File: config.mk
export PLATFORM = ihp-sg13g2
export DESIGN_NAME = risc_memwb
export DESIGN_NICKNAME = d
export VERILOG_FILES = /design/src/rtl/risc_memwb.sv
export SDC_FILE = /design/constraint.sdc
export NUM_CORES = 1
export LEC_CHECK = 0
export ABC_AREA = 1
export BUFFER_PORTS_ARGS = -buffer_cell sg13g2_buf_2
export CAP_MARGIN = 40
export CORE_UTILIZATION = 55
export DETAILED_ROUTE_END_ITERATION = 8
export HOLD_SLACK_MARGIN = 0.05
export PLACE_DENSITY = 0.78
export SLEW_MARGIN = 20
export SYNTH_ARGS = -nofsm -noshare
export SYNTH_HDL_FRONTEND = slang
export SYNTH_SLANG_ARGS = --single-unit
File: constraint.sdc
create_clock -name clk -period 3.31 [get_ports clk]
set_clock_uncertainty 0.05 [all_clocks]
set_input_delay 0.1655 -clock clk [delete_from_list [all_inputs] [get_ports clk]]
set_output_delay 0.1655 -clock clk [all_outputs]
set_load 0.02 [all_outputs]
File: src/rtl/risc_memwb.sv
// risc_memwb: memory/writeback stage of the 8-bit RISC pipeline.
//
// Serves the execution unit's data-memory requests from a DEPTH x 8 memory and
// drives the register-file write port for ALU results and multi-cycle loads.
// While a load is outstanding, stall holds the upstream pipeline registers.
//
// Ports:
//   clk, rst_n                    clock, asynchronous active-low reset
//   dmenbl, rdwr, dmaddr          memory request (rdwr: 1 = read, 0 = write)
//   dmdatain                      store data
//   load_op, rslt, dst            load flag, ALU result, destination register
//   reg_wr_vld                    instruction writes the register file
//   stall                         upstream must hold its output registers
//   rf_we, rf_waddr, rf_wdata     register-file write port (rf_we is a pulse)
//   err                           sticky protocol-error flag
//   dbg_addr, dbg_data            combinational debug read of the memory
module risc_memwb #(
    parameter int unsigned DEPTH  = 16,
    parameter int unsigned RD_LAT = 2
) (
    input  logic       clk,
    input  logic       rst_n,
    input  logic       dmenbl,
    input  logic       rdwr,
    input  logic [3:0] dmaddr,
    input  logic [7:0] dmdatain,
    input  logic       load_op,
    input  logic [7:0] rslt,
    input  logic [2:0] dst,
    input  logic       reg_wr_vld,
    output logic       stall,
    output logic       rf_we,
    output logic [2:0] rf_waddr,
    output logic [7:0] rf_wdata,
    output logic       err,
    input  logic [3:0] dbg_addr,
    output logic [7:0] dbg_data
);

    typedef enum logic [0:0] {StIdle, StRdWait} state_e;

    state_e     state;
    logic [1:0] cnt;
    logic [3:0] addr_q;
    logic [2:0] dst_q;
    logic [7:0] mem [DEPTH];

    // Addresses at or above DEPTH alias back into the memory.
    function automatic logic [3:0] wrap(input logic [3:0] a);
        return 4'({1'b0, a} % 5'(DEPTH));
    endfunction

    logic is_err, is_store, is_load, is_alu;

    always_comb begin
        is_err   = (dmenbl & rdwr & ~load_op) | (~dmenbl & load_op);
        is_store = ~is_err & dmenbl & ~rdwr;
        is_load  = ~is_err & dmenbl & rdwr & load_op;
        is_alu   = ~is_err & ~dmenbl & reg_wr_vld;
    end

    // Taken straight from the state register so it cannot glitch.
    assign stall    = (state == StRdWait);
    assign dbg_data = mem[wrap(dbg_addr)];

    always_ff @(posedge clk or negedge rst_n) begin
        if (!rst_n) begin
            state    <= StIdle;
            cnt      <= 2'd0;
            addr_q   <= 4'd0;
            dst_q    <= 3'd0;
            rf_we    <= 1'b0;
            rf_waddr <= 3'd0;
            rf_wdata <= 8'h00;
            err      <= 1'b0;
            mem      <= '{default: 8'h00};
        end else begin
            unique case (state)
                StIdle: begin
                    rf_we <= 1'b0;
                    if (is_err) begin
                        err <= 1'b1;
                    end else if (is_store) begin
                        // Stores never write back, even with reg_wr_vld set.
                        mem[wrap(dmaddr)] <= dmdatain;
                    end else if (is_load) begin
                        addr_q <= dmaddr;
                        dst_q  <= dst;
                        cnt    <= 2'(RD_LAT - 1);
                        state  <= StRdWait;
                    end else if (is_alu) begin
                        rf_we    <= 1'b1;
                        rf_waddr <= dst;
                        rf_wdata <= rslt;
                    end
                end
                StRdWait: begin
                    // Inputs are ignored here; upstream holds the next instruction.
                    if (cnt != 2'd0) begin
                        cnt   <= cnt - 2'd1;
                        rf_we <= 1'b0;
                    end else begin
                        rf_we    <= 1'b1;
                        rf_waddr <= dst_q;
                        rf_wdata <= mem[wrap(addr_q)];
                        state    <= StIdle;
                    end
                end
                default: begin
                    state <= StIdle;
                    rf_we <= 1'b0;
                end
            endcase
        end
    end

endmodule
==> impl_metrics.tcl, run 1 <==
set metrics [dict create \
    ioPinCount 55 \
    power.total_mw 6.707 \
    timing.setup.critical_path_class "in2out" \
    unrepaired_setup_endpoints_after_global_routing "no" \
    dp_slack_ns 1.694 \
    post_synth_main_area_contributors "dfrbpq_1 (46%), nand2_1 (14%), o21ai_1 (10%)" \
    cells_after_synth 1168 \
    r2r.worst_path.cells 11 \
    critical_path.cell_chain "buf_2, inv_1, buf_1, buf_1, buf_1, nand3_1, nand3_1, and2_1, a22oi_1, buf_2" \
    routedWlPerCell_um 26.65 \
    routed_via_density 6.292 \
    fp-row-count 44 \
    clock_path_buffers 3 \
    path_common_cell "buf_1" \
    drt_first_iter_violations 564 \
    pins_over_their_fanout_limit 1 \
    dieWidth_um 205.7 \
    layout.nets 1397 \
    vias_in_the_first_global_route 8380 \
    syn-cell-area_mm2 0.01603 \
    power.share.sequential_pct 49.2 \
    cts.reportedPaths.clkPinSlew_ns 0.03 \
    worst_stage_delay_on_the_critical_path_ns 0.19 \
    vdd_ir_drop_max_mv 10.54 \
    primary_ff_master_synth "dfrbpq_1" \
    worst-slew-pin-transition_ns 0.2858 \
    finalWeightedCongestion 0.5441 \
    maximum_operating_frequency_mhz 614.4 \
    ys_seq_elements 151 \
    postLayoutSetupSlackWorst_ns 1.683 \
    path_delay_family "buffers and inverters" \
    grt_overflow 0 \
    grt.total_usage_pct 11.61 \
    drt_pass1_iterations 4 \
    syn_nets 1201 \
    placement.io_buffers 54 \
    core_area_mm2 0.02834 \
    synth_top_area_share_pct 46.14 \
    holdPathStages 5 \
    worst-path-stages 10 \
    dieArea_mm2 0.04232 \
    timing.critical_path.required_ns 3.09 \
    cp.arrival_ns 1.41 \
    power.static_leakage_nw 724.4 \
    min-delay-path-class "in2reg" \
    synth_seq_area_share_pct 46.14 \
    finalMaxSlewViolations 0 \
    worst_path_max_delay_cell "buf_1" \
    post_cts_resize_count 0 \
    synthToLayoutAreaGrowth_pct 16.16 \
    grt_antenna_before_repair 0 \
    dr_wl_metal4_um 2367 \
    start_util_pct 56.57 \
    avgSynthCellArea_um2 13.73 \
    clock_sink_count 151 \
    worstSkewPairLatency_ns 0.37 \
    metal3WireLength_um 16210 \
    route.detailed.drc 0 \
    fin_worst_hold_slack_ns 0.1005 \
    ant_nets 0 \
    vias 8627 \
    timing_hold_violations_final 0 \
    wire_length_of_the_first_global_routing_pass_um 56760 \
    chipHeight_um 205.7 \
    final-setup-viol-count 0 \
    worst_path_buf_inv 6 \
    worst_setup_path_end_kind "output port" \
    power.switching_mw 1.670 \
    setup_total_negative_slack_ns 0 \
    yosys_warnings 1 \
    outcome "finished with violations" \
    switching_share_of_power_pct 24.89 \
    final-instance-count-excl-fill 1371 \
    htree_levels 5 \
    ant_cells 0 \
    synth_largest_area_cell "dfrbpq_1" \
    number_of_placed_instances_taps_included 1286 \
    power_density_mw_per_mm2 360.2 \
    clock_power_share_pct 30.9 \
    relSlewSlack_pct 88.60 \
    number_of_buffers_inserted_during_clock_tree_synthesis 49 \
    drt-total-wl_um 36540 \
    post_layout_minimum_cycle_time_ns 1.627 \
    drive_above_1_share_pct 12.25 \
    power_report.internal_total_mw 5.037 \
    timing.max_cap.violations 0 \
    nWellTaps 0 \
    startpoint_type "input pin" \
    timing.critical_path.fanout_max 7 \
    timing.final.crit_share_pct 49.17 \
    violations "fanout limit" \
    comb_power_share_pct 19.8 \
    cts_tree "done" \
    dp_hpwl_um 27290 \
    yosysUniqueCellTypes 26 \
    wl_metal2_um 17870 \
    synth_commonest_cells "nand2_1 (301), o21ai_1 (176), nand3_1 (169)" \
    grt_start_max_net_pins 17 \
    clockRootBuffer "buf_8" \
    synth_most_common_cell "nand2_1" \
]
## cell families after synthesis
| family | share of synthesized area (%) |
|---|---|
| mux | 0.2263 |
| buf+inv | 9.778 |
| simple gates | 30.56 |
| flops | 46.14 |
| compound gates | 13.30 |
## registers in the layout (all words and copies together), names as in the netlist, 2 cells and up
signal    cells
addr_q        4
cnt           2
dst_q         3
mem         128
rf_waddr      3
rf_wdata      8
## final timing paths
kind	start	to	slack, ns
setup reg to reg	addr_q[1]	rf_wdata[2]	1.75
setup / recovery	dbg_addr[0]	dbg_data[1]	1.68
max in group asynchronous	rst_n	rf_wdata[5]	1.71
min in group asynchronous	rst_n	mem[126]	0.37
hold reg to reg	mem[20]	mem[20]	0.24
hold / removal	dmenbl	stall	0.10
## what timing repair did
item	in CTS	in global routing
endpoints found under the hold margin	35	0
hold buffers	27	0
setup buffers	0	0
## power groups by stage
stage / combinational (mW) / sequential [mW] / clock (mW)
after detailed placement: 1.28 / 3.31 / 0
final: 1.33 / 3.30 / 2.08
after global placement: 1.24 / 3.30 / 0
after CTS: 1.31 / 3.30 / 2.08
after floorplan: 0.898 / 3.27 / 0
after global routing: 1.49 / 3.33 / 2.17
## layer usage
metal   track usage, %  vias up  part of all wire (%)
Metal1               -     4315                     -
Metal2           28.62     3929                    49
Metal3           18.55      375                    44
Metal4          0.3147        8                   6.5
Metal5               0        -                  0.25
## layout by cell type (no fill, tap or decap)
cell type	instances
inv_2	5
buf_1	144
nor3_2	2
nor2b_2	2
buf_2	54
mux2_1	2
a21oi_1	55
buf_8	33
nor2_1	16
dlygate4sd3_1	27
nand2b_1	23
and2_1	2
o21ai_1	176
nand3b_1	5
nand3_1	169
a22oi_1	1
a21o_1	2
buf_16	16
nand2b_2	1
dfrbpq_1	151
nand4_1	2
nand2_1	301
inv_1	118
nor2_2	5
nor2b_1	9
nand2_2	50
## stage by stage
step	instance area [µm²]	utilization, %
6_report	18620	65.71
5_1_grt	18620	65.71
4_1_cts	18620	65.71
3_5_place_dp	16630	58.67
3_3_place_gp	16630	58.67
2_1_floorplan	16030	-
## final cells by class
cell class              instances  area [µm²]
fillers                      1444        9718
flip-flops and latches        151        7397
multi-input cells             823        7067
repair buffers                225        1976
clock buffers                  49        1504
inverters                     114       629.6
clock inverters                 9       48.99
## worst min-delay path, delay by kind of cell
family / cells / cell delay, ns
buffers and inverters: 2 / 0.11
AO/OA/AOI/OAI: 1 / 0.08
AND/OR/NAND/NOR: 2 / 0.13
No activity file was read; power rests on OpenSTA's default activity.
==> inputs of run 2 (changes only) <==
==> constraint.sdc (replaced) <==
create_clock -name clk -period 1.57 [get_ports clk]
set_clock_uncertainty 0.05 [all_clocks]
set_input_delay 0.0785 -clock clk [delete_from_list [all_inputs] [get_ports clk]]
set_output_delay 0.0785 -clock clk [all_outputs]
set_load 0.02 [all_outputs]
==> impl_metrics.tcl, run 2 (synthesized netlist as in run 1, its figures left out) <==
set metrics [dict create \
    power.static_leakage_nw 711.9 \
    startpoint_type "flop" \
    biggestRegsByFlops "mem (128), rf_wdata (8), addr_q (4)" \
    clockRootBuffer "buf_8" \
    wire_length_of_the_first_global_routing_pass_um 56840 \
    routed_via_density 6.274 \
    routedWlPerCell_um 26.22 \
    worst_stage_delay_on_the_critical_path_ns 0.39 \
    metal3WireLength_um 16680 \
    drt_pass1_iterations 5 \
    largest_register_ffs 128 \
    timing_hold_violations_final 0 \
    clock_power_share_pct 30.8 \
    worst_setup_path_end_kind "flop" \
    maximum_operating_frequency_mhz 677.3 \
    worst_path_max_delay_cell "dlygate4sd3_1" \
    drive_above_1_share_pct 13.59 \
    power.share.sequential_pct 49.1 \
    min-delay-path-class "reg2reg" \
    ant_cells 0 \
    power_report.internal_total_mw 10.69 \
    number_of_buffers_inserted_during_clock_tree_synthesis 49 \
    path_common_cell "dlygate4sd3_1" \
    nWellTaps 0 \
    violations "fanout limit" \
    drt_first_iter_violations 563 \
    timing.critical_path.required_ns 1.78 \
    final-instance-count-excl-fill 1398 \
    cp.arrival_ns 1.69 \
    number_of_placed_instances_taps_included 1303 \
    clock_sink_count 151 \
    dieArea_mm2 0.04232 \
    finalWeightedCongestion 0.5013 \
    grt_start_max_net_pins 17 \
    chipHeight_um 205.7 \
    unrepaired_setup_endpoints_after_global_routing "no" \
    final-setup-viol-count 0 \
    cts_tree "done" \
    vias 8771 \
    ant_nets 0 \
    timing.max_cap.violations 0 \
    timing.setup.critical_path_class "reg2reg" \
    dieWidth_um 205.7 \
    clock_path_buffers 3 \
    power.switching_mw 3.555 \
    vdd_ir_drop_max_mv 13.59 \
    worstSkewPairLatency_ns 0.38 \
    post_layout_minimum_cycle_time_ns 1.476 \
    path_delay_family "buffers and inverters" \
    route.detailed.drc 0 \
    final_cell_mix "nand2_1 (301), o21ai_1 (176), nand3_1 (169)" \
    dr_wl_metal4_um 2292 \
    grt_overflow 0 \
    layout.nets 1424 \
    relSlewSlack_pct 89.58 \
    setup_total_negative_slack_ns 0 \
    core_area_mm2 0.02834 \
    worst-slew-pin-transition_ns 0.2614 \
    start_util_pct 56.57 \
    synthToLayoutAreaGrowth_pct 18.33 \
    grt_antenna_before_repair 0 \
    power_density_mw_per_mm2 750.7 \
    largest_register "mem" \
    pins_over_their_fanout_limit 1 \
    filler_cell_count 1400 \
    cts.reportedPaths.clkPinSlew_ns 0.03 \
    critical_path.cell_chain "inv_1, nand3_1, dlygate4sd3_1, nand3b_1, dlygate4sd3_1" \
    placement.io_buffers 54 \
    switching_share_of_power_pct 24.96 \
    htree_levels 5 \
    wl_metal2_um 17660 \
    dp_hpwl_um 27080 \
    comb_power_share_pct 20.1 \
    finalMaxSlewViolations 0 \
    grt.total_usage_pct 11.64 \
    ioPinCount 55 \
    drt-total-wl_um 36650 \
    timing.critical_path.fanout_max 7 \
    worst_path_buf_inv 3 \
    outcome "finished with violations" \
    fp-row-count 44 \
    timing.final.crit_share_pct 94.04 \
    vias_in_the_first_global_route 8631 \
    mostFrequentLayoutCell "nand2_1" \
]
## run 2: changes by cell type in the layout (fill, tap and decap cells not counted), sizes merged
| cell | before | now |
|---|---|---|
| buf | 247 | 266 |
| dlygate4sd3 | 27 | 35 |
## run 2: power groups by stage
stage	Combinational [mW]	Clock (mW)	Sequential [mW]
2_1_floorplan	1.89	0	6.90
3_3_place_gp	2.64	0	6.99
3_5_place_dp	2.71	0	7.01
4_1_cts	2.81	4.39	6.98
5_1_grt	3.17	4.58	7.07
6_report	2.87	4.38	6.99
## run 2: layout make-up
type	count	area, µm²	share of cell area [%]
timing repair buffer	252	2324	12.25
multi-input combinational	823	7067	37.25
inverter	114	629.6	3.319
sequential	151	7397	38.99
clock inverter	9	48.99	0.2582
clock buffer	49	1504	7.928
## run 2: path summary, 6_finish.rpt
check	slack, ns	endpoint	cells past startpoint	startpoint
min reg2reg	0.22	cnt[1]	1	cnt[1]
min in group asynchronous	0.32	mem[113]	2	rst_n
max reg2reg	0.09	err	5	stall
max	0.09	err	5	stall
min	0.22	cnt[1]	1	cnt[1]
max in group asynchronous	0.69	mem[4]	4	rst_n
## run 2: per-stage QoR
stage               setup WS, ns  power, mW  hold WS, ns  utilization [%]  instance area [µm²]
floorplan                 0.4298      8.797       0.1255                -                16030
global placement          0.2814      9.636       0.2024            59.39                16830
detailed placement        0.2360      9.716       0.2108            59.39                16830
CTS                      0.02948      14.18       0.2057            66.89                18960
global route             0.01292      14.82       0.2335            66.94                18970
finish                   0.09362      14.24       0.2249            66.94                18970
## run 2: repair_timing
action | in CTS | in global routing
hold buffers | 35 | 0
setup endpoints to repair | 0 | 1
resized for setup | 0 | 0
endpoints found under the hold margin | 74 | 0
setup buffers | 0 | 2
## run 2: metal layers
| layer | vias to the layer above | share of wire [%] | GRT usage (%) |
|---|---|---|---|
| Metal5 | - | 0.041 | 0 |
| Metal4 | 3 | 6.3 | 0.2937 |
| Metal3 | 371 | 46 | 18.90 |
| Metal2 | 4037 | 48 | 28.33 |
| Metal1 | 4360 | - | - |
